**config.mk**
```make
export PLATFORM = asap7
export DESIGN_NAME = rv_sys_monitor
export DESIGN_NICKNAME = d
export VERILOG_FILES = /design/src/rtl/rv_sys_monitor.sv
export SDC_FILE = /design/constraint.sdc
export NUM_CORES = 1
export LEC_CHECK = 0
export BUFFER_PORTS_ARGS = -buffer_cell BUFx2_ASAP7_75t_R
export CAP_MARGIN = 30
export CELL_PAD_IN_SITES_DETAIL_PLACEMENT = 2
export CELL_PAD_IN_SITES_GLOBAL_PLACEMENT = 2
export CORE_ASPECT_RATIO = 0.6
export CORE_MARGIN = 1
export CORE_UTILIZATION = 42
export CORNER = TC
export CTS_BUF_LIST = BUFx4_ASAP7_75t_R BUFx8_ASAP7_75t_R
export DETAILED_ROUTE_END_ITERATION = 16
export PLACE_DENSITY_LB_ADDON = 0.12
export SETUP_SLACK_MARGIN = 30.0
export SYNTH_ARGS = -nofsm -noshare
export SYNTH_HDL_FRONTEND = slang
export SYNTH_SLANG_ARGS = --single-unit
```
**constraint.sdc**
```tcl
# times in ps, capacitances in fF
create_clock -name clk -period 775 [get_ports clk]
set_input_delay 77.5 -clock clk [delete_from_list [all_inputs] [get_ports clk]]
set_output_delay 77.5 -clock clk [all_outputs]
set_load 0.5 [all_outputs]
```
**src/rtl/rv_sys_monitor.sv**
```systemverilog
// rtl/rv_sys_monitor.sv - ecall/ebreak retire monitor with console FIFO, drain timer and watchdog
module rv_sys_monitor #(
  parameter int unsigned N_HART      = 1,
  parameter int unsigned FIFO_DEPTH  = 16,
  parameter int unsigned DRAIN_CYC   = 5,
  parameter logic [31:0] TIMEOUT_CYC = 32'd1_000_000,
  parameter logic [31:0] SYS_EXIT    = 32'd93,
  parameter logic [31:0] SYS_PUTC    = 32'd64
) (
  input  logic                   clk,
  input  logic                   reset,
  input  logic [N_HART-1:0]      ret_v,
  input  logic [N_HART-1:0][31:0] ret_ir,
  input  logic [N_HART-1:0][31:0] ret_a7,
  input  logic [N_HART-1:0][31:0] ret_a0,
  output logic [7:0]             con_data,
  output logic                   con_valid,
  input  logic                   con_ready,
  output logic [15:0]            con_drop,
  output logic                   done,
  output logic [31:0]            exit_code,
  output logic [1:0]             exit_hart,
  output logic                   abort,
  output logic                   timeout,
  output logic [31:0]            cycles
);

  localparam int AW = $clog2(FIFO_DEPTH);
  localparam int PW = AW + 1;
  localparam logic [31:0] IR_ECALL  = 32'h0000_0073;
  localparam logic [31:0] IR_EBREAK = 32'h0010_0073;

  typedef enum logic [1:0] {ST_RUN, ST_DRAIN, ST_DONE} state_t;

  state_t        state_q, state_d;
  logic [31:0]   drain_q, drain_d;
  logic [31:0]   cycles_q, cycles_d;
  logic [31:0]   exit_code_q, exit_code_d;
  logic [1:0]    exit_hart_q, exit_hart_d;
  logic          abort_q, abort_d;
  logic          timeout_q, timeout_d;
  logic          done_q, done_d;
  logic [PW-1:0] wr_ptr_q, wr_ptr_d;
  logic [PW-1:0] rd_ptr_q, rd_ptr_d;
  logic [7:0]    mem_q [FIFO_DEPTH];
  logic [7:0]    mem_d [FIFO_DEPTH];
  logic [7:0]    con_data_q, con_data_d;
  logic          con_valid_q, con_valid_d;
  logic [15:0]   con_drop_q, con_drop_d;

  logic          term_any, term_brk;
  logic [1:0]    term_idx;
  logic [31:0]   term_a0;
  logic          putc_any;
  logic [7:0]    putc_data;
  logic [2:0]    putc_cnt;
  logic          accept, pop, push, full, wd_hit;
  logic [2:0]    drop_inc;
  logic [16:0]   drop_sum;

  // Lowest-index hart wins both the termination and the console slot.
  always_comb begin
    term_any  = 1'b0;
    term_brk  = 1'b0;
    term_idx  = 2'd0;
    term_a0   = 32'd0;
    putc_any  = 1'b0;
    putc_data = 8'd0;
    putc_cnt  = 3'd0;
    for (int i = 0; i < N_HART; i++) begin
      if (ret_v[i]) begin
        if (!term_any && (ret_ir[i] == IR_EBREAK ||
                          (ret_ir[i] == IR_ECALL && ret_a7[i] == SYS_EXIT))) begin
          term_any = 1'b1;
          term_brk = (ret_ir[i] == IR_EBREAK);
          term_idx = 2'(i);
          term_a0  = ret_a0[i];
        end
        if (ret_ir[i] == IR_ECALL && ret_a7[i] == SYS_PUTC) begin
          if (!putc_any) putc_data = ret_a0[i][7:0];
          putc_any = 1'b1;
          putc_cnt = putc_cnt + 3'd1;
        end
      end
    end
  end

  always_comb begin
    state_d     = state_q;
    drain_d     = drain_q;
    exit_code_d = exit_code_q;
    exit_hart_d = exit_hart_q;
    abort_d     = abort_q;
    timeout_d   = timeout_q;
    wd_hit      = (TIMEOUT_CYC != 32'd0) && (cycles_q + 32'd1 == TIMEOUT_CYC);
    case (state_q)
      ST_RUN: begin
        if (term_any) begin
          exit_code_d = term_a0;
          exit_hart_d = term_idx;
          abort_d     = term_brk;
          drain_d     = DRAIN_CYC;
          state_d     = ST_DRAIN;
        end else if (wd_hit) begin
          timeout_d   = 1'b1;
          exit_code_d = 32'hFFFF_FFFF;
          exit_hart_d = 2'd0;
          drain_d     = DRAIN_CYC;
          state_d     = ST_DRAIN;
        end
      end
      // A load of 0 or 1 both leave DRAIN after a single cycle.
      ST_DRAIN: begin
        if (drain_q <= 32'd1) state_d = ST_DONE;
        else                  drain_d = drain_q - 32'd1;
      end
      default: ;
    endcase
    done_d   = (state_d == ST_DONE);
    cycles_d = (state_q == ST_DONE) ? cycles_q : cycles_q + 32'd1;
  end

  always_comb begin
    accept   = (state_q != ST_DONE);
    pop      = con_valid_q && con_ready;
    full     = (wr_ptr_q[AW] != rd_ptr_q[AW]) && (wr_ptr_q[AW-1:0] == rd_ptr_q[AW-1:0]);
    push     = accept && putc_any && (!full || pop);
    drop_inc = accept ? (putc_cnt - {2'b00, push}) : 3'd0;
    drop_sum = {1'b0, con_drop_q} + {14'd0, drop_inc};
    con_drop_d = drop_sum[16] ? 16'hFFFF : drop_sum[15:0];

    wr_ptr_d = wr_ptr_q + {{AW{1'b0}}, push};
    rd_ptr_d = rd_ptr_q + {{AW{1'b0}}, pop};
    mem_d    = mem_q;
    if (push) mem_d[wr_ptr_q[AW-1:0]] = putc_data;

    // The head register must see a character pushed into an otherwise empty FIFO.
    con_valid_d = (wr_ptr_d != rd_ptr_d);
    con_data_d  = con_data_q;
    if (con_valid_d) begin
      if (push && rd_ptr_d == wr_ptr_q) con_data_d = putc_data;
      else                              con_data_d = mem_q[rd_ptr_d[AW-1:0]];
    end
  end

  always_ff @(posedge clk) begin
    if (reset) begin
      state_q     <= ST_RUN;
      drain_q     <= 32'd0;
      cycles_q    <= 32'd0;
      exit_code_q <= 32'd0;
      exit_hart_q <= 2'd0;
      abort_q     <= 1'b0;
      timeout_q   <= 1'b0;
      done_q      <= 1'b0;
      wr_ptr_q    <= '0;
      rd_ptr_q    <= '0;
      con_data_q  <= 8'd0;
      con_valid_q <= 1'b0;
      con_drop_q  <= 16'd0;
    end else begin
      state_q     <= state_d;
      drain_q     <= drain_d;
      cycles_q    <= cycles_d;
      exit_code_q <= exit_code_d;
      exit_hart_q <= exit_hart_d;
      abort_q     <= abort_d;
      timeout_q   <= timeout_d;
      done_q      <= done_d;
      wr_ptr_q    <= wr_ptr_d;
      rd_ptr_q    <= rd_ptr_d;
      con_data_q  <= con_data_d;
      con_valid_q <= con_valid_d;
      con_drop_q  <= con_drop_d;
    end
  end

  always_ff @(posedge clk) begin
    mem_q <= mem_d;
  end

  assign con_data  = con_data_q;
  assign con_valid = con_valid_q;
  assign con_drop  = con_drop_q;
  assign done      = done_q;
  assign exit_code = exit_code_q;
  assign exit_hart = exit_hart_q;
  assign abort     = abort_q;
  assign timeout   = timeout_q;
  assign cycles    = cycles_q;

endmodule

```
**asap7_excerpts/config.mk**
```make
# From asap7/config.mk (excerpt)
# The design's config.mk overrides what is set with ?=.
export DONT_USE_CELLS          = *x1p*_ASAP7* *xp*_ASAP7*
export DONT_USE_CELLS          += SDF* ICG*
export PLACE_DENSITY ?= 0.60
export MIN_ROUTING_LAYER       ?= M2
export MIN_CLK_ROUTING_LAYER   ?= M4
export MAX_ROUTING_LAYER       ?= M7
```
**asap7_excerpts/tech.lef**
```lef
# From asap7/lef/asap7_tech_1x_201209.lef (excerpt)
LAYER M2
  TYPE ROUTING ;
  DIRECTION HORIZONTAL ;
  WIDTH 0.018 ;
  PITCH 0.045 0.036 ;
END M2
LAYER M3
  TYPE ROUTING ;
  DIRECTION VERTICAL ;
  PITCH 0.036 ;
  WIDTH 0.018 ;
END M3
LAYER M4
  TYPE ROUTING ;
  DIRECTION HORIZONTAL ;
  PITCH 0.048 ;
  WIDTH 0.024 ;
END M4
LAYER M5
  TYPE ROUTING ;
  DIRECTION VERTICAL ;
  PITCH 0.048 ;
  WIDTH 0.024 ;
END M5
LAYER M6
  TYPE ROUTING ;
  DIRECTION HORIZONTAL ;
  PITCH 0.064 ;
  WIDTH 0.032 ;
END M6
LAYER M7
  TYPE ROUTING ;
  DIRECTION VERTICAL ;
  PITCH 0.064 ;
  WIDTH 0.032 ;
  TYPE ROUTING ;
  DIRECTION VERTICAL ;
END M7
# From asap7/lef/asap7sc7p5t_28_R_1x_220121a.lef (excerpt)
SITE asap7sc7p5t
  CLASS CORE ;
  SIZE 0.054 BY 0.270 ;
END asap7sc7p5t
```
**asap7_excerpts/setRC.tcl**
```tcl
# From asap7/setRC.tcl (excerpt)
# kohm/um and fF/um, for estimates until the routed wires are extracted.
set_layer_rc -layer M2 -resistance 4.62311E-02 -capacitance 1.84542E-01
set_layer_rc -layer M3 -resistance 3.63251E-02 -capacitance 1.53955E-01
set_layer_rc -layer M4 -resistance 2.03083E-02 -capacitance 1.89434E-01
set_layer_rc -layer M5 -resistance 1.93005E-02 -capacitance 1.71593E-01
set_layer_rc -layer M6 -resistance 1.18619E-02 -capacitance 1.76146E-01
set_layer_rc -layer M7 -resistance 1.25311E-02 -capacitance 1.47030E-01
set_wire_rc -signal -resistance 3.23151E-02 -capacitance 1.73323E-01
set_wire_rc -clock -resistance 5.13971E-02 -capacitance 1.44549E-01
```
**asap7_excerpts/cells.lib**
```liberty
/* Parts of the Liberty data used for synthesis and timing (excerpt, values as in the source). It
   holds, for a selection of cell families, the type with the most instances after synthesis (run
   1). Some cells of the worst setup path after layout (run 1) are included. Some of that path's
   arcs have their delay table, with only the index points near the path's slews and loads. Where
   several tables fit an arc's edges, the slowest sets its delay; tables that set no delay on this
   path are left out. Units and nominal conditions, the same in each file, are given once.
   Everything else is left out. */
/* asap7/lib/NLDM/asap7sc7p5t_OA_RVT_TT_nldm_211120.lib.gz */
library (asap7sc7p5t_OA_RVT_TT_nldm_211120) {
  delay_model : table_lookup;
  capacitive_load_unit (1,ff);
  leakage_power_unit : "1pW";
  time_unit : "1ps";
  voltage_unit : "1V";
  nom_temperature : 25;
  nom_voltage : 0.7;
  operating_conditions (PVT_0P7V_25C) {
    process : 1;
    temperature : 25;
    voltage : 0.7;
  }
  lu_table_template (delay_template_7x7_x1) {
    variable_1 : input_net_transition;
    variable_2 : total_output_net_capacitance;
  }
  cell (OA21x2_ASAP7_75t_R) {
    area : 0.10206;
    leakage_power () {
      value : 177.822;
    }
    pin (Y) {
      direction : output;
      function : "(A1 * B) + (A2 * B)";
      timing () {
        related_pin : "B";
        timing_sense : positive_unate;
        timing_type : combinational;
        when : "(A1 * !A2)";
        cell_rise (delay_template_7x7_x1) {
          index_1 ("80, 160, 320");
          index_2 ("1.44, 2.88");
          values ( \
            "35.3927, 39.2085", \
            "43.9124, 47.909", \
            "55.1543, 59.5648" \
          );
        }
      }
    }
    pin (A1) {
      direction : input;
      capacitance : 0.554684;
      rise_capacitance : 0.547145;
      fall_capacitance : 0.554684;
    }
    pin (A2) {
      direction : input;
      capacitance : 0.584891;
      rise_capacitance : 0.583924;
      fall_capacitance : 0.584891;
    }
    pin (B) {
      direction : input;
      capacitance : 0.572654;
      rise_capacitance : 0.572654;
      fall_capacitance : 0.565111;
    }
  }
}
/* asap7/lib/NLDM/asap7sc7p5t_SEQ_RVT_TT_nldm_220123.lib */
library (asap7sc7p5t_SEQ_RVT_TT_nldm_220123) {
  lu_table_template (delay_template_7x7) {
    variable_1 : input_net_transition;
    variable_2 : total_output_net_capacitance;
  }
  cell (DFFHQNx1_ASAP7_75t_R) {
    area : 0.2916;
    leakage_power () {
      value : 229.737;
    }
    pin (QN) {
      direction : output;
      function : "IQN";
      timing () {
        related_pin : "CLK";
        timing_sense : non_unate;
        timing_type : rising_edge;
        cell_fall (delay_template_7x7) {
          index_1 ("5, 10, 20");
          index_2 ("2.88, 5.76");
          values ( \
            "58.9449, 71.3712", \
            "60.6831, 73.1098", \
            "63.9543, 76.3841" \
          );
        }
      }
    }
    pin (CLK) {
      direction : input;
      capacitance : 0.474736;
      rise_capacitance : 0.474467;
      fall_capacitance : 0.474736;
    }
    pin (D) {
      direction : input;
      capacitance : 0.558822;
      rise_capacitance : 0.558822;
      fall_capacitance : 0.555706;
    }
    ff (IQN,IQNN) {
      clocked_on : "CLK";
      next_state : "!D";
    }
  }
}
/* asap7/lib/NLDM/asap7sc7p5t_SIMPLE_RVT_TT_nldm_211120.lib.gz */
library (asap7sc7p5t_SIMPLE_RVT_TT_nldm_211120) {
  lu_table_template (delay_template_7x7_x1) {
    variable_1 : input_net_transition;
    variable_2 : total_output_net_capacitance;
  }
  cell (AND5x1_ASAP7_75t_R) {
    area : 0.11664;
    pin (Y) {
      direction : output;
      function : "(A * B * C * D * E)";
      timing () {
        related_pin : "C";
        timing_sense : positive_unate;
        timing_type : combinational;
        cell_rise (delay_template_7x7_x1) {
          index_1 ("5, 10, 20");
          index_2 ("5.76, 11.52, 23.04");
          values ( \
            "59.0264, 82.5559, 128.22", \
            "60.15, 83.6899, 129.354", \
            "62.0912, 85.6268, 131.294" \
          );
        }
      }
    }
    pin (A) {
      direction : input;
      capacitance : 0.515454;
      rise_capacitance : 0.513543;
      fall_capacitance : 0.515454;
    }
    pin (B) {
      direction : input;
      capacitance : 0.467662;
      rise_capacitance : 0.467662;
      fall_capacitance : 0.45698;
    }
    pin (C) {
      direction : input;
      capacitance : 0.466734;
      rise_capacitance : 0.466734;
      fall_capacitance : 0.454886;
    }
    pin (D) {
      direction : input;
      capacitance : 0.468173;
      rise_capacitance : 0.468173;
      fall_capacitance : 0.455267;
    }
    pin (E) {
      direction : input;
      capacitance : 0.505024;
      rise_capacitance : 0.505024;
      fall_capacitance : 0.491115;
    }
  }
  cell (NAND2x1_ASAP7_75t_R) {
    area : 0.08748;
    leakage_power () {
      value : 91.2355;
    }
    pin (Y) {
      direction : output;
      function : "(!A) + (!B)";
    }
    pin (A) {
      direction : input;
      capacitance : 0.990183;
      rise_capacitance : 0.990183;
      fall_capacitance : 0.953971;
    }
    pin (B) {
      direction : input;
      capacitance : 0.990331;
      rise_capacitance : 0.988843;
      fall_capacitance : 0.990331;
    }
  }
  cell (OR3x1_ASAP7_75t_R) {
    area : 0.08748;
    pin (Y) {
      direction : output;
      function : "(A) + (B) + (C)";
      timing () {
        related_pin : "C";
        timing_sense : positive_unate;
        timing_type : combinational;
        cell_fall (delay_template_7x7_x1) {
          index_1 ("40, 80, 160");
          index_2 ("1.44, 2.88");
          values ( \
            "38.4776, 44.4442", \
            "43.9123, 50.0861", \
            "51.9898, 58.5046" \
          );
        }
      }
    }
    pin (A) {
      direction : input;
      capacitance : 0.591509;
      rise_capacitance : 0.591509;
      fall_capacitance : 0.589412;
    }
    pin (B) {
      direction : input;
      capacitance : 0.553062;
      rise_capacitance : 0.541743;
      fall_capacitance : 0.553062;
    }
    pin (C) {
      direction : input;
      capacitance : 0.553348;
      rise_capacitance : 0.540973;
      fall_capacitance : 0.553348;
    }
  }
  cell (OR4x1_ASAP7_75t_R) {
    area : 0.10206;
    pin (Y) {
      direction : output;
      function : "(A) + (B) + (C) + (D)";
      timing () {
        related_pin : "C";
        timing_sense : positive_unate;
        timing_type : combinational;
        cell_fall (delay_template_7x7_x1) {
          index_1 ("10, 20, 40");
          index_2 ("5.76, 11.52, 23.04");
          values ( \
            "58.7343, 78.4318, 116.153", \
            "60.7637, 80.4681, 118.192", \
            "64.5761, 84.3151, 121.999" \
          );
        }
      }
    }
    pin (A) {
      direction : input;
      capacitance : 0.596175;
      rise_capacitance : 0.596175;
      fall_capacitance : 0.592498;
    }
    pin (B) {
      direction : input;
      capacitance : 0.551855;
      rise_capacitance : 0.541074;
      fall_capacitance : 0.551855;
    }
    pin (C) {
      direction : input;
      capacitance : 0.547777;
      rise_capacitance : 0.537029;
      fall_capacitance : 0.547777;
    }
    pin (D) {
      direction : input;
      capacitance : 0.567232;
      rise_capacitance : 0.554792;
      fall_capacitance : 0.567232;
    }
  }
  cell (OR5x1_ASAP7_75t_R) {
    area : 0.11664;
    pin (Y) {
      direction : output;
      function : "(A) + (B) + (C) + (D) + (E)";
      timing () {
        related_pin : "C";
        timing_sense : positive_unate;
        timing_type : combinational;
        cell_fall (delay_template_7x7_x1) {
          index_1 ("80, 160");
          index_2 ("0.72, 1.44, 2.88");
          values ( \
            "56.4011, 61.1034, 68.5777", \
            "65.8652, 70.776, 78.4537" \
          );
        }
      }
    }
    pin (A) {
      direction : input;
      capacitance : 0.516661;
      rise_capacitance : 0.516661;
      fall_capacitance : 0.515297;
    }
    pin (B) {
      direction : input;
      capacitance : 0.469667;
      rise_capacitance : 0.458156;
      fall_capacitance : 0.469667;
    }
    pin (C) {
      direction : input;
      capacitance : 0.468006;
      rise_capacitance : 0.456165;
      fall_capacitance : 0.468006;
    }
    pin (D) {
      direction : input;
      capacitance : 0.468636;
      rise_capacitance : 0.457041;
      fall_capacitance : 0.468636;
    }
    pin (E) {
      direction : input;
      capacitance : 0.505944;
      rise_capacitance : 0.493509;
      fall_capacitance : 0.505944;
    }
  }
}
```
Word level (Yosys, flattened, before mapping)
Index checks and enable logic that the tools add are counted.
W data, S select, Z words.
{"block": "op_classes", "add_sub_neg": 6, "bitwise_logic": 3, "reduce_logical": 18, "n_eq_ne": 15, "mux": 33, "order_cmp": 4}
{"operator": "$mux W32", "count": 7}
{"operator": "$bwmux W128", "count": 1}
{"operator": "$eq A32 B7 Y1 const B", "count": 3}
{"operator": "$pmux W32 S2", "count": 1}
{"operator": "$mux W8", "count": 6}
{"operator": "$add A32 B1 Y32 const B", "count": 1}
{"operator": "$bmux W8 S4", "count": 1}
{"operator": "$demux W8 S4", "count": 1}
{"operator": "$eq A32 B20 Y1 const B", "count": 1}
{"operator": "$eq A32 B21 Y1 const B", "count": 1}
{"operator": "$le A32 B1 Y1 const B", "count": 1}
{"operator": "$sub A32 B1 Y32 const B", "count": 1}
{"operator": "$add A16 B3 Y17", "count": 1}
{"operator": "$mux W16", "count": 1}
{"operator": "$add A5 B1 Y5", "count": 2}
{"operator": "$ge A5 B5 Y1 const B", "count": 2}
{"operator": "$mux W2", "count": 5}
{"operator": "$not A4 Y5", "count": 2}
{"operator": "$logic_and A1 B1 Y1", "count": 8}
{"operator": "$mux W1", "count": 8}
{"operator": "$reduce_and A3 Y1", "count": 2}
{"operator": "$eq A5 B5 Y1", "count": 1}
{"operator": "$lt A5 B1 Y1 const B", "count": 1}
{"operator": "$ne A5 B5 Y1", "count": 1}
{"operator": "other kinds (15)", "count": 20}
{"block": "word_totals", "output_inout_bits": 94, "ff_bits": 266, "elab_cells": 108, "in_bits": 100}

Longest topological paths before layout
Gate-level depths: netlist (run 1).
{"block": "logic_depth", "depth_word": 10, "ltp_mapped": 12, "ltp_nobuf": 9}

Worst setup path before layout (run 1)
Ideal clock, no wire load.
{"block": "synth_path", "kind": "input-to-reg", "startpoint": "input port ret_a7[15] (netlist name)", "endpoint": "register con_drop_q[11] (netlist: con_drop[11])", "required_time_ps": 753.5, "n_path_buf": 2, "setup_ps": 21.5, "path_stages": 11, "path_slack_ps": 264.0, "arrival_time_ps": 489.5, "cell_sequence": "OR4x1 -> OR5x1 -> OR5x1 -> OR4x1 -> BUFx6f -> OR3x2 -> OR4x2 -> OR5x1 -> OR2x2 -> BUFx12f -> AOI21x1"}
{"block": "synth_between", "elab_chain_len": 10, "word_cells_on_any_way": 12, "classes_between": "add/sub: 2; eq/ne: 1; mux: 6; reduce/logical: 3"}
{"element": "start: declaration", "line": "14", "source": "input logic [N_HART-1:0][31:0] ret_a7,"}
{"element": "$eq A32 B7 Y1 *", "line": "79", "source": "if (ret_ir[i] == IR_ECALL && ret_a7[i] == SYS_PUTC) begin"}
{"element": "$logic_and A1 B1 Y1 *", "line": "79"}
{"element": "$mux W1", "line": "79"}
{"element": "$mux W1", "line": "71", "source": "if (ret_v[i]) begin"}
{"element": "$logic_and A1 B1 Y1 (2 in a row)", "line": "127", "source": "push = accept && putc_any && (!full || pop);"}
{"element": "$sub A3 B1 Y3 *", "line": "128", "source": "drop_inc = accept ? (putc_cnt - {2'b00, push}) : 3'd0;"}
{"element": "$mux W3 *", "line": "128"}
{"element": "$add A16 B3 Y17 *", "line": "129", "source": "drop_sum = {1'b0, con_drop_q} + {14'd0, drop_inc};"}
{"element": "$mux W16 *", "line": "130", "source": "con_drop_d = drop_sum[16] ? 16'hFFFF : drop_sum[15:0];"}
{"element": "end signal: assignment", "line": "174", "source": "con_drop_q <= con_drop_d;"}
{"element": "end: declaration", "line": "49", "source": "logic [15:0] con_drop_q, con_drop_d;"}
Every way passes the cells marked *; elsewhere a longest branch is shown, timed or not.
A chain may end at the register's enable or synchronous reset.

Worst setup path after layout (run 1)
{"block": "layout_path", "startpoint": "register cycles_q[7] (netlist: cycles[7])", "endpoint": "register exit_code_q[9] (netlist: exit_code[9])"}
{"block": "layout_between", "elab_chain_len": 4}
{"element": "start: declaration", "line": "37", "source": "logic [31:0] cycles_q, cycles_d;"}
{"element": "start signal: assignment", "line": "164", "source": "cycles_q <= cycles_d;"}
{"element": "$add A32 B1 Y32", "line": "95", "source": "wd_hit = (TIMEOUT_CYC != 32'd0) && (cycles_q + 32'd1 == TIMEOUT_CYC);"}
{"element": "$eq A32 B20 Y1", "line": "95"}
{"element": "$reduce_bool A2 Y1 (no source line)"}
{"element": "$reduce_and A2 Y1 (no source line)"}
{"element": "end signal: assignment", "line": "165", "source": "exit_code_q <= exit_code_d;"}
{"element": "end: declaration", "line": "38", "source": "logic [31:0] exit_code_q, exit_code_d;"}
No other way between the ends.

The excerpt's cells in the synthesized netlist (run 1)
{"lib_cell": "DFFHQNx1", "count": 264, "total_area_um2": 76.982}
{"lib_cell": "NAND2x1", "count": 229, "total_area_um2": 20.033}
{"lib_cell": "OA21x2", "count": 184, "total_area_um2": 18.779}
{"lib_cell": "OR4x1", "count": 42, "total_area_um2": 4.287}
{"lib_cell": "OR3x1", "count": 42, "total_area_um2": 3.674}
{"lib_cell": "OR5x1", "count": 11, "total_area_um2": 1.283}
{"lib_cell": "AND5x1", "count": 7, "total_area_um2": 0.816}
{"lib_cell": "types not in the excerpt (27)", "count": 794, "total_area_um2": 70.101}
{"lib_cell": "all cells", "count": 1573, "total_area_um2": 195.955}

Cell delays on the worst setup path of the routed design (run 1)
With extracted wires. A load is pins plus wire; the timer also models wire resistance, so a delay can differ from the table's value at that load.
{"block": "layout_launch", "kind": "reg-to-reg", "launch_clk_at_ps": 85.9}
{"lib_cell": "DFFHQNx1", "pins": "CLK to QN", "edge_in_out": "rise to fall", "wire_delay_in_ps": 0.0, "input_transition_ps": 15.8, "fanout": 5, "output_load_fF": 4.51, "arc_delay_ps": 69.5, "out_arrival_ps": 155.4}
{"lib_cell": "OR3x1", "pins": "B to Y", "edge_in_out": "fall to fall", "wire_delay_in_ps": 0.3, "input_transition_ps": 47.5, "fanout": 6, "output_load_fF": 5.28, "arc_delay_ps": 54.7, "out_arrival_ps": 210.4}
{"lib_cell": "OR3x1", "pins": "C to Y", "edge_in_out": "fall to fall", "wire_delay_in_ps": 0.6, "input_transition_ps": 44.4, "fanout": 3, "output_load_fF": 2.20, "arc_delay_ps": 42.1, "out_arrival_ps": 253.1}
{"lib_cell": "OR4x1", "pins": "C to Y", "edge_in_out": "fall to fall", "wire_delay_in_ps": 0.3, "input_transition_ps": 23.3, "fanout": 12, "output_load_fF": 10.77, "arc_delay_ps": 77.7, "out_arrival_ps": 331.1}
{"lib_cell": "OR5x1", "pins": "C to Y", "edge_in_out": "fall to fall", "wire_delay_in_ps": 1.1, "input_transition_ps": 85.4, "fanout": 1, "output_load_fF": 1.36, "arc_delay_ps": 61.2, "out_arrival_ps": 393.3}
{"lib_cell": "OAI21x1", "pins": "B to Y", "edge_in_out": "fall to rise", "wire_delay_in_ps": 0.1, "input_transition_ps": 22.1, "fanout": 1, "output_load_fF": 0.58, "arc_delay_ps": 9.9, "out_arrival_ps": 403.4}
{"lib_cell": "AND5x1", "pins": "C to Y", "edge_in_out": "rise to rise", "wire_delay_in_ps": 0.0, "input_transition_ps": 19.9, "fanout": 4, "output_load_fF": 3.45, "arc_delay_ps": 52.3, "out_arrival_ps": 455.7}
{"lib_cell": "OR2x2", "pins": "B to Y", "edge_in_out": "rise to rise", "wire_delay_in_ps": 0.9, "input_transition_ps": 40.3, "fanout": 36, "output_load_fF": 42.22, "arc_delay_ps": 90.4, "out_arrival_ps": 547.0}
{"lib_cell": "OA21x2", "pins": "B to Y", "edge_in_out": "rise to rise", "wire_delay_in_ps": 33.1, "input_transition_ps": 232.7, "fanout": 1, "output_load_fF": 0.67, "arc_delay_ps": 46.8, "out_arrival_ps": 626.8}
{"lib_cell": "OA21x2", "pins": "A2 to Y", "edge_in_out": "rise to rise", "wire_delay_in_ps": 0.1, "input_transition_ps": 13.9, "fanout": 1, "output_load_fF": 0.62, "arc_delay_ps": 21.1, "out_arrival_ps": 647.9}
{"block": "layout_path_end", "arrival_time_ps": 648.0, "required_time_ps": 848.1, "path_slack_ps": 200.2}

==> results of run 1 <==
[per-layer routing]
layer  routed length (um)  up-vias  share of wire (%)  global-route usage (%)
M3                   2080      647                 41                    18.8
M7                      0        -                  0                       0
M4                    400      168                8.0                    3.09
M6                      6        0               0.12                       0
M1                      -     5554                  -                       -
M2                   2370     8117                 47                    28.0
M5                    160        2                3.2                    1.74
[registers in the layout (all words and copies together), names as in the netlist, 2 cells and up]
name	cells
mem_q	128
cycles	32
drain_q	32
exit_code	32
con_drop	16
con_data	8
rd_ptr_q	5
wr_ptr_q	5
state_q	2
[cells in the mapped netlist]
cell,number
OR3x1,42
OA33x2,16
BUFx12f,1
OR4x2,3
XOR2x2,10
XNOR2x1,2
BUFx6f,2
BUFx3,2
TIELOx1,1
AND4x1,15
AND5x1,7
NOR2x1,66
AO21x1,71
AND3x1,53
AND2x2,41
AO22x1,3
OR2x2,32
DFFHQNx1,264
OA21x2,184
AO32x1,10
XNOR2x2,24
AOI211x1,11
OAI22x1,1
OR4x1,42
OA211x2,80
BUFx2,105
AOI21x1,18
OAI21x1,31
NAND3x1,4
NOR3x1,7
INVx1,183
NAND2x1,229
OR5x1,11
OR3x2,2
[power by group]
group	switching [mW]	total (mW)	leakage [nW]	internal [mW]
combinational	0.00896	0.0179	163	0.00881
clock	0.142	0.337	10.7	0.195
sequential	0.000353	0.404	56.8	0.404
[worst min path at each step]
stage	slack [ps]	from	endpoint	depth (start not counted)
after floorplan	52	drain_q[31]	drain_q[31]	1
after global placement	53	drain_q[31]	drain_q[31]	1
after detailed placement	54	drain_q[31]	drain_q[31]	1
after CTS	29	ret_ir[20]	abort	3
after global routing	27	ret_a0[15]	exit_code[15]	3
final	32	ret_ir[20]	abort	3
[critical path: cells and delay by family (launching register included)]
| family | cells | cell delay, ps |
|---|---|---|
| AND/OR/NAND/NOR | 6 | 378 |
| flip-flops | 1 | 69 |
| AO/OA/AOI/OAI | 3 | 78 |
[layout make-up]
class / count / area (um^2)
Fill cell: 3032 / 243
Tie cell: 2 / 0.0875
Clock buffer: 52 / 8.00
Clock inverter: 2 / 0.117
Tap cell: 153 / 4.46
Inverter: 183 / 8.02
Multi-Input combinational cell: 1015 / 103
Timing Repair Buffer: 198 / 14.8
Sequential cell: 264 / 77.0
[cells by family after synthesis]
logic type      count (synthesis)
flops                         264
simple gates                  554
compound gates                425
other cells                     1
xor+xnor                       36
buf+inv                       293
==> results.json, run 1 <==
{
  "ys_ff_latch": 264,
  "cts.clk_slew.worst_paths_ps": 17,
  "grt_pass1_vias": 13700,
  "reg2reg_depth": 9,
  "hpwl_um": 3570,
  "final_cell_mix": "DFFHQNx1, NAND2x1, BUFx2",
  "insertion_delay_ps": 87,
  "rows": 61,
  "detail_route.wl_per_cell_um": 2.69,
  "synth_compound_area_share_pct": 23.5,
  "synth.top_cell.area_share_pct": 39.3,
  "crit_slowest_cell": "OR2x2",
  "drtIter0Drc": 339,
  "setup-tns-final_ps": 0,
  "layout-drive-gt1-share_pct": 37.6,
  "cp-end-kind": "flip-flop",
  "r2r_slack_ps": 200,
  "drv_cap": 0,
  "avgSynthCellArea_um2": 0.125,
  "vias": 14500,
  "startpoint": "cycles[7]",
  "power.density_nw_per_um2": 3530,
  "place_ws_ps": 170,
  "drc_errors": 0,
  "synthDistinctLibCells": 34,
  "crit_path_max_incr_delay_ps": 90,
  "io_pins": 194,
  "placedCellCount": 1815,
  "place_area_um2": 207,
  "min_period_ps": 575,
  "vias_per_cell": 7.75,
  "crit_type": "flip-flop to flip-flop",
  "ys_warn_count": 1,
  "power_mw": 0.759,
  "final_common_cell": "DFFHQNx1",
  "cts_htree_levels": 1,
  "final_cell_area_um2": 215,
  "setup_slack_ps": 200,
  "grt.overflow.total": 0,
  "hold_buffers": 0,
  "r2r_start": "cycles[7]",
  "yosys-top-cells-area": "DFFHQNx1, NAND2x1, OA21x2",
  "cts_resized": 0,
  "slew_headroom_pct": 26.8,
  "irDropWorstVdd_mv": 1.77,
  "synth_fa_ha_area_share_pct": 0,
  "die_area_um2": 560,
  "fmax_mhz": 1740,
  "final_hold_viol_count": 0,
  "synth_comb_area_leader": "simple AND/OR/NAND/NOR gates",
  "area_growth_pct": 9.71,
  "hp-class": "input pin to flip-flop",
  "leakagePower_nw": 231,
  "place_congestion": 0.558,
  "synth-simple-area-share_pct": 25.9,
  "rr_endpoint": "exit_code[9]",
  "grt_usage_pct": 10.5,
  "fin_hold_ws_ps": 31.9,
  "first_pass_iters": 4,
  "finalClockSkew_ps": 6.49,
  "yosysSeqAreaShare_pct": 39.3,
  "fin_crit_sh_pct": 74.2,
  "core_area_um2": 458,
  "cts_max_path_buffers": 3,
  "cts_tree": "done",
  "syn-cell-area_um2": 196,
  "arrival_ps": 648,
  "setup_viol": 0,
  "final_nets": 1794,
  "cts_setup_buffers": 0,
  "syn_inst": 1573,
  "numPortBuffers": 191,
  "endpoint": "exit_code[9]",
  "grt_pass1_wl_um": 7550,
  "yosysTopAreaCell": "DFFHQNx1",
  "final_cells": 1869,
  "routed_wl_um": 5020,
  "cts_buffers": 30,
  "diodes": 0,
  "startpoint_type": "flip-flop",
  "die_x_um": 29.9,
  "initial_core_util_pct": 42.8,
  "drv_slew": 0,
  "worst_slew_pin_slew_ps": 234,
  "antenna_left": 0,
  "path_max_fanout": 36,
  "rsz0062_at_grt": "no",
  "synth-xor-area-share_pct": 2.96,
  "fin_util_pct": 46.9,
  "path_cells": "OR3x1, OR3x1, OR4x1, OR5x1, OAI21x1, AND5x1, OR2x2, OA21x2, OA21x2",
  "required_ps": 848,
  "grt_max_degree": 100,
  "status": "finished, final reports clean",
  "die_h_um": 18.7,
  "cts.sinks": 264,
  "root_buffer": "BUFx8"
}
Power figures use the tool's default switching activity.
==> run 2: changes to the inputs <==
--- a/config.mk
+++ b/config.mk
@@ -5,13 +5,14 @@
 export SDC_FILE = /design/constraint.sdc
 export NUM_CORES = 1
 export LEC_CHECK = 0
+export ABC_AREA = 1
 export BUFFER_PORTS_ARGS = -buffer_cell BUFx2_ASAP7_75t_R
 export CAP_MARGIN = 30
 export CELL_PAD_IN_SITES_DETAIL_PLACEMENT = 2
 export CELL_PAD_IN_SITES_GLOBAL_PLACEMENT = 2
 export CORE_ASPECT_RATIO = 0.6
 export CORE_MARGIN = 1
-export CORE_UTILIZATION = 42
+export CORE_UTILIZATION = 39
 export CORNER = TC
 export CTS_BUF_LIST = BUFx4_ASAP7_75t_R BUFx8_ASAP7_75t_R
 export DETAILED_ROUTE_END_ITERATION = 16
==> constraint.sdc (replaced) <==
# times in ps, capacitances in fF
create_clock -name clk -period 550 [get_ports clk]
set_input_delay 55 -clock clk [delete_from_list [all_inputs] [get_ports clk]]
set_output_delay 55 -clock clk [all_outputs]
set_load 0.5 [all_outputs]
==> run 2 against run 1 <==
Effect of this change: maximum frequency increased by 15%; die area increased by 25%; clock-buffer cell count decreased by 3; via count increased by 21%; largest power group unchanged.
==> results.json, run 2 <==
{
  "status": "finished, final reports clean",
  "synth_commonest_cells": "INVx1, DFFHQNx1, NAND2x1",
  "syn-cell-area_um2": 232,
  "antenna_left": 0,
  "crit_family": "simple AND/OR/NAND/NOR gates",
  "top_register": "mem_q",
  "synth_fa_ha_area_share_pct": 0,
  "avgSynthCellArea_um2": 0.119,
  "crit_buf_inv": 2,
  "hp-class": "input pin to flip-flop",
  "min_period_ps": 500,
  "crit_path_frequent_cell": "NAND2x1",
  "final_nets": 2216,
  "setup_viol": 0,
  "yosysTopAreaCell": "DFFHQNx1",
  "cts.sinks": 264,
  "required_ps": 612,
  "root_buffer": "BUFx8",
  "gr-usage-m4_pct": 4.32,
  "finalClockSkew_ps": 6.65,
  "vias_per_cell": 7.62,
  "arrival_ps": 562,
  "worst_slew_pin_slew_ps": 223,
  "area_growth_pct": 10.2,
  "die_h_um": 20.9,
  "drv_cap": 0,
  "core_area_um2": 587,
  "final_hold_viol_count": 0,
  "use_m3_pct": 17.5,
  "final_cells": 2307,
  "synth-simple-area-share_pct": 30.3,
  "yosys-top-cells-area": "DFFHQNx1, NAND2x1, NOR2x1",
  "final_common_cell": "INVx1",
  "io_pins": 194,
  "path_max_fanout": 67,
  "grt_pass1_wl_um": 9640,
  "hpwl_um": 4900,
  "synth_comb_area_leader": "simple AND/OR/NAND/NOR gates",
  "rsz0062_at_grt": "no",
  "detail_route.wl_per_cell_um": 2.83,
  "cts_htree_levels": 2,
  "drc_errors": 0,
  "syn_inst": 1950,
  "rows": 69,
  "irDropWorstVdd_mv": 1.30,
  "vias": 17600,
  "routed_wl_um": 6540,
  "cp-end-kind": "flip-flop",
  "first_pass_iters": 4,
  "power.density_nw_per_um2": 4360,
  "wl_m4_um": 723,
  "diodes": 0,
  "synth-main-ff-cell": "DFFHQNx1",
  "layout-drive-gt1-share_pct": 27.6,
  "ys_ff_latch": 264,
  "grt_usage_pct": 11.1,
  "final_cell_mix": "INVx1, DFFHQNx1, NAND2x1",
  "async_flop_share_pct": 0,
  "drtIter0Drc": 328,
  "wl_m3_um": 2480,
  "die_x_um": 33.5,
  "setup_slack_ps": 49.6,
  "synthDistinctLibCells": 31,
  "drv_slew": 0,
  "fin_hold_ws_ps": 13.3,
  "synth_compound_area_share_pct": 24.6,
  "path_cells": "NOR2x2, NAND2x1, NOR2x2, NAND3x2, NOR3x2, NAND2x2, INVx2, NOR2x1, NOR2x1, NAND2x1, NOR3x1, AOI21x1, BUFx12f, NAND2x1, AOI21x1",
  "die_area_um2": 701,
  "cts.clk_slew.worst_paths_ps": 16,
  "slew_headroom_pct": 30.4,
  "synth_most_common_cell": "INVx1",
  "place_congestion": 0.584,
  "insertion_delay_ps": 84,
  "fillers": 3820,
  "wl_m2_um": 3220,
  "cts_max_path_buffers": 3,
  "fin_crit_sh_pct": 91.0,
  "crit_slowest_cell": "DFFHQNx2",
  "cts_buffers": 34,
  "place_ws_ps": 45.8,
  "grt_max_degree": 72,
  "synth.top_cell.area_share_pct": 33.1,
  "leakagePower_nw": 262,
  "largest_reg_flops": 128,
  "ys_warn_count": 1,
  "grt_util_m2_pct": 31.2,
  "grt.overflow.total": 0,
  "placedCellCount": 2243,
  "numPortBuffers": 191,
  "initial_core_util_pct": 39.6,
  "crit_path_max_incr_delay_ps": 72,
  "top_usage_layer": "M2",
  "fmax_mhz": 2000,
  "setup-tns-final_ps": 0,
  "startpoint_type": "flip-flop",
  "cts_tree": "done",
  "yosysSeqAreaShare_pct": 33.1,
  "crit_type": "flip-flop to flip-flop",
  "synth-xor-area-share_pct": 3.10,
  "grt_pass1_vias": 16300
}
-- run 2: changes by cell type in the layout (fill, tap and decap cells not counted), sizes merged, moves of 46 or more --
cell   before  now
OAI21      31  135
AO21       71  117
OA21      184  100
NAND3       4   67
NOR2       66  196
AOI21      18  108
INV       185  288
-- run 2: area by class of cell --
cell class / count / area [um^2] / area share, %
multi-input cells: 1301 / 135 / 52.8
flip-flops and latches: 264 / 77.0 / 30.1
clock inverters: 5 / 0.321 / 0.125
well taps: 173 / 5.04 / 1.97
clock buffers: 49 / 8.35 / 3.26
inverters: 283 / 12.5 / 4.87
tie cells: 2 / 0.0875 / 0.0342
repair buffers: 230 / 17.7 / 6.92
-- run 2: where the power goes --
| group | leakage, nW | switching, mW | internal, mW |
|---|---|---|---|
| clock | 11.6 | 0.216 | 0.294 |
| sequential | 56.9 | 0.000693 | 0.570 |
| combinational | 193 | 0.0208 | 0.0163 |
| total | 262 | 0.237 | 0.880 |
-- run 2: worst register-to-register path, stage delays in order (launching register included) --
cell      delay, ps
DFFHQNx2         72
NOR2x2           27
NAND2x1          28
NOR2x2           28
NAND3x2          44
NOR3x2           35
NAND2x2          27
INVx2            14
NOR2x1           16
NOR2x1           15
NAND2x1          14
NOR3x1           21
AOI21x1          22
BUFx12f          38
NAND2x1          64
AOI21x1          16
-- run 2: through the flow --
stage,power [mW],utilization [%],cell area (um^2)
floorplan,0.607,-,233
global placement,0.626,42.0,246
detailed placement,0.626,42.0,246
CTS,1.12,43.5,255
global route,1.15,43.7,256
finish,1.12,43.7,256
-- run 2: path summary, 6_finish.rpt --
check | endpoint | slack [ps] | cells after the start | from
hold / removal | exit_code[14] | 13 | 4 | ret_a0[14]
setup reg to reg | exit_code[25] | 50 | 15 | cycles[7]
hold reg to reg | con_drop[15] | 59 | 1 | con_drop[15]
setup / recovery | exit_code[25] | 50 | 15 | cycles[7]
-- run 2: logic make-up (layout without fill, tap and decap cells) --
| logic type | Yosys count | count (layout) |
|---|---|---|
| xor+xnor | 45 | 45 |
| other cells | 1 | 2 |
| buf+inv | 385 | 567 |
| compound gates | 532 | 532 |
| flops | 264 | 264 |
| simple gates | 723 | 724 |
-- run 2: per-layer routing --
layer,up-vias,share of wire [%]
M3,861,38
M5,2,1.8
M7,-,0
M6,0,0
M4,150,11
M2,9902,49
M1,6670,-
-- run 2: timing repair --
action,CTS,global route
hold endpoints to repair,3,0
hold buffers,3,0
gates resized for setup,0,2
setup buffers,0,6
endpoints found under the setup margin,0,52
==> run 3: changes to the inputs <==
--- a/config.mk
+++ b/config.mk
@@ -6,7 +6,7 @@
 export NUM_CORES = 1
 export LEC_CHECK = 0
 export ABC_AREA = 1
-export BUFFER_PORTS_ARGS = -buffer_cell BUFx2_ASAP7_75t_R
+export BUFFER_PORTS_ARGS = -buffer_cell BUFx3_ASAP7_75t_R
 export CAP_MARGIN = 30
 export CELL_PAD_IN_SITES_DETAIL_PLACEMENT = 2
 export CELL_PAD_IN_SITES_GLOBAL_PLACEMENT = 2
==> run 3 against run 2 <==
Effect of this change: die area stayed put; register-to-register slack improved by 5 ps; non-clock buffer count rose by 9; critical path depth did not move; sequential power about the same; utilization increased by 0.68 points; clock-buffer cell count is 5 higher; via count increased by 0.73%; wire length up 2.3%; final cell count rose by 0.52%; clock power is 4% higher.
==> results.json, run 3 (same netlist as run 2, synthesis figures left out) <==
{
  "seq_area_um2": 77.0,
  "power.density_nw_per_um2": 4380,
  "wl_m3_um": 2540,
  "setup-tns-final_ps": 0,
  "die_x_um": 33.5,
  "drc_errors": 0,
  "r2r_start": "cycles[7]",
  "cts_max_path_buffers": 3,
  "maxUsedRoutingLayer": "M5",
  "final_cell_mix": "INVx1, DFFHQNx1, NAND2x1",
  "io_pins": 194,
  "grt_pass1_wl_um": 9830,
  "power_mw": 1.14,
  "numPortBuffers": 191,
  "holdPathEnd": "exit_code[19]",
  "p_switching_mw": 0.242,
  "cts_buffers": 34,
  "cts_htree_levels": 2,
  "hpwl_um": 5050,
  "initial_core_util_pct": 39.6,
  "required_ps": 613,
  "rows": 69,
  "cts.sinks": 264,
  "largest_reg_flops": 128,
  "final_common_cell": "INVx1",
  "place_congestion": 0.584,
  "path_max_fanout": 45,
  "die_area_um2": 701,
  "grt.overflow.total": 0,
  "seq_power_share_pct": 50.0,
  "fillers": 3795,
  "grt_pass1_vias": 16400,
  "antenna_left": 0,
  "final_hold_viol_count": 0,
  "combPwrFrac_pct": 3.7,
  "final_cells": 2319,
  "hold-path-cell-count": 4,
  "drv_slew": 0,
  "die_h_um": 20.9,
  "intPower_mw": 0.897,
  "drtIter0Drc": 271,
  "slew_headroom_pct": 22.4,
  "fin_hold_ws_ps": 11.9,
  "startpoint_type": "flip-flop",
  "top_register": "mem_q",
  "drv_cap": 0,
  "cp-end-kind": "flip-flop",
  "swShare_pct": 21.2,
  "worst_slew_pin_slew_ps": 248,
  "fmax_mhz": 2020,
  "min_period_ps": 496,
  "final_cell_area_um2": 260,
  "hp-class": "input pin to flip-flop",
  "placedCellCount": 2248,
  "leakagePower_nw": 274,
  "power.clock.fraction_pct": 46.3,
  "wl_m4_um": 750,
  "area_growth_pct": 11.9,
  "min_from": "ret_a0[19]",
  "r2r_slack_ps": 54,
  "diodes": 0,
  "detail_route.wl_per_cell_um": 2.88,
  "cts.clk_slew.worst_paths_ps": 16,
  "routed_wl_um": 6690,
  "fin_crit_sh_pct": 90.1,
  "vias_per_cell": 7.64,
  "rsz0062_at_grt": "no",
  "root_buffer": "BUFx8",
  "crit_type": "flip-flop to flip-flop",
  "vias": 17700,
  "status": "finished, final reports clean",
  "multi_input_area_um2": 135,
  "insertion_delay_ps": 84,
  "setup_viol": 0,
  "cts_tree": "done",
  "layout-drive-gt1-share_pct": 28.1,
  "irDropWorstVdd_mv": 1.53,
  "wl_m2_um": 3250,
  "rr_endpoint": "exit_code[19]",
  "finalClockSkew_ps": 5.45,
  "grt_usage_pct": 11.3,
  "place_area_um2": 250,
  "core_area_um2": 587,
  "reg2reg_depth": 15,
  "grt_max_degree": 67,
  "first_pass_iters": 6,
  "arrival_ps": 559,
  "final_nets": 2224
}
-- run 3: how the worst max path moves through the flow --
stage               startpoint             to  slack, ps
floorplan            cycles[0]    drain_q[10]         96
global placement     cycles[7]  exit_code[13]         66
detailed placement   cycles[7]  exit_code[19]         54
CTS                  cycles[7]  exit_code[19]         47
global route         cycles[3]  exit_code[12]         36
finish               cycles[7]  exit_code[19]         54
-- run 3: layer usage --
| layer | GRT usage (%) | vias up |
|---|---|---|
| M1 | - | 6688 |
| M2 | 31.6 | 10000 |
| M3 | 17.7 | 880 |
| M4 | 4.90 | 141 |
| M5 | 1.98 | 0 |
| M6 | 0 | 0 |
| M7 | 0 | - |
-- run 3: per-stage QoR --
step,setup WS [ps],util [%]
3_3_place_gp,66.0,42.6
2_1_floorplan,96.3,-
4_1_cts,46.6,44.2
3_5_place_dp,53.9,42.6
6_report,54.3,44.3
5_1_grt,36.0,44.3
-- run 3: area by class of cell --
cell class                 count  area share (%)
inverter                     283            4.79
multi-input combinational   1300            51.9
tie                            2          0.0336
clock inverter                 4           0.112
sequential                   264            29.6
tap                          173            1.94
clock buffer                  54            3.38
timing repair buffer         239            8.25
-- run 3: repair_timing --
action,4_1_cts,5_1_grt
gates resized for setup,0,2
endpoints found under the hold margin,3,0
setup buffers,0,10
hold buffers,3,0
setup endpoints to repair,0,54
-- run 3: power by group through the flow --
stage	sequential, mW	clock (mW)	combinational, mW
6_report	0.570	0.528	0.0417
5_1_grt	0.569	0.555	0.0436
4_1_cts	0.571	0.534	0.0419
3_5_place_dp	0.589	0	0.0415
3_3_place_gp	0.589	0	0.0412
2_1_floorplan	0.589	0	0.0187
-- run 3: worst max-delay path: stages, from the launching register on --
cell	delay, ps
DFFHQNx2	72
NOR2x2	26
NAND2x1	27
NOR2x2	26
NAND3x2	42
NOR3x2	35
NAND2x2	26
INVx2	13
NOR2x1	16
NOR2x1	15
NAND2x1	14
NOR3x1	22
AOI21x1	24
BUFx10	40
NAND2x1	23
AOI21x1	14
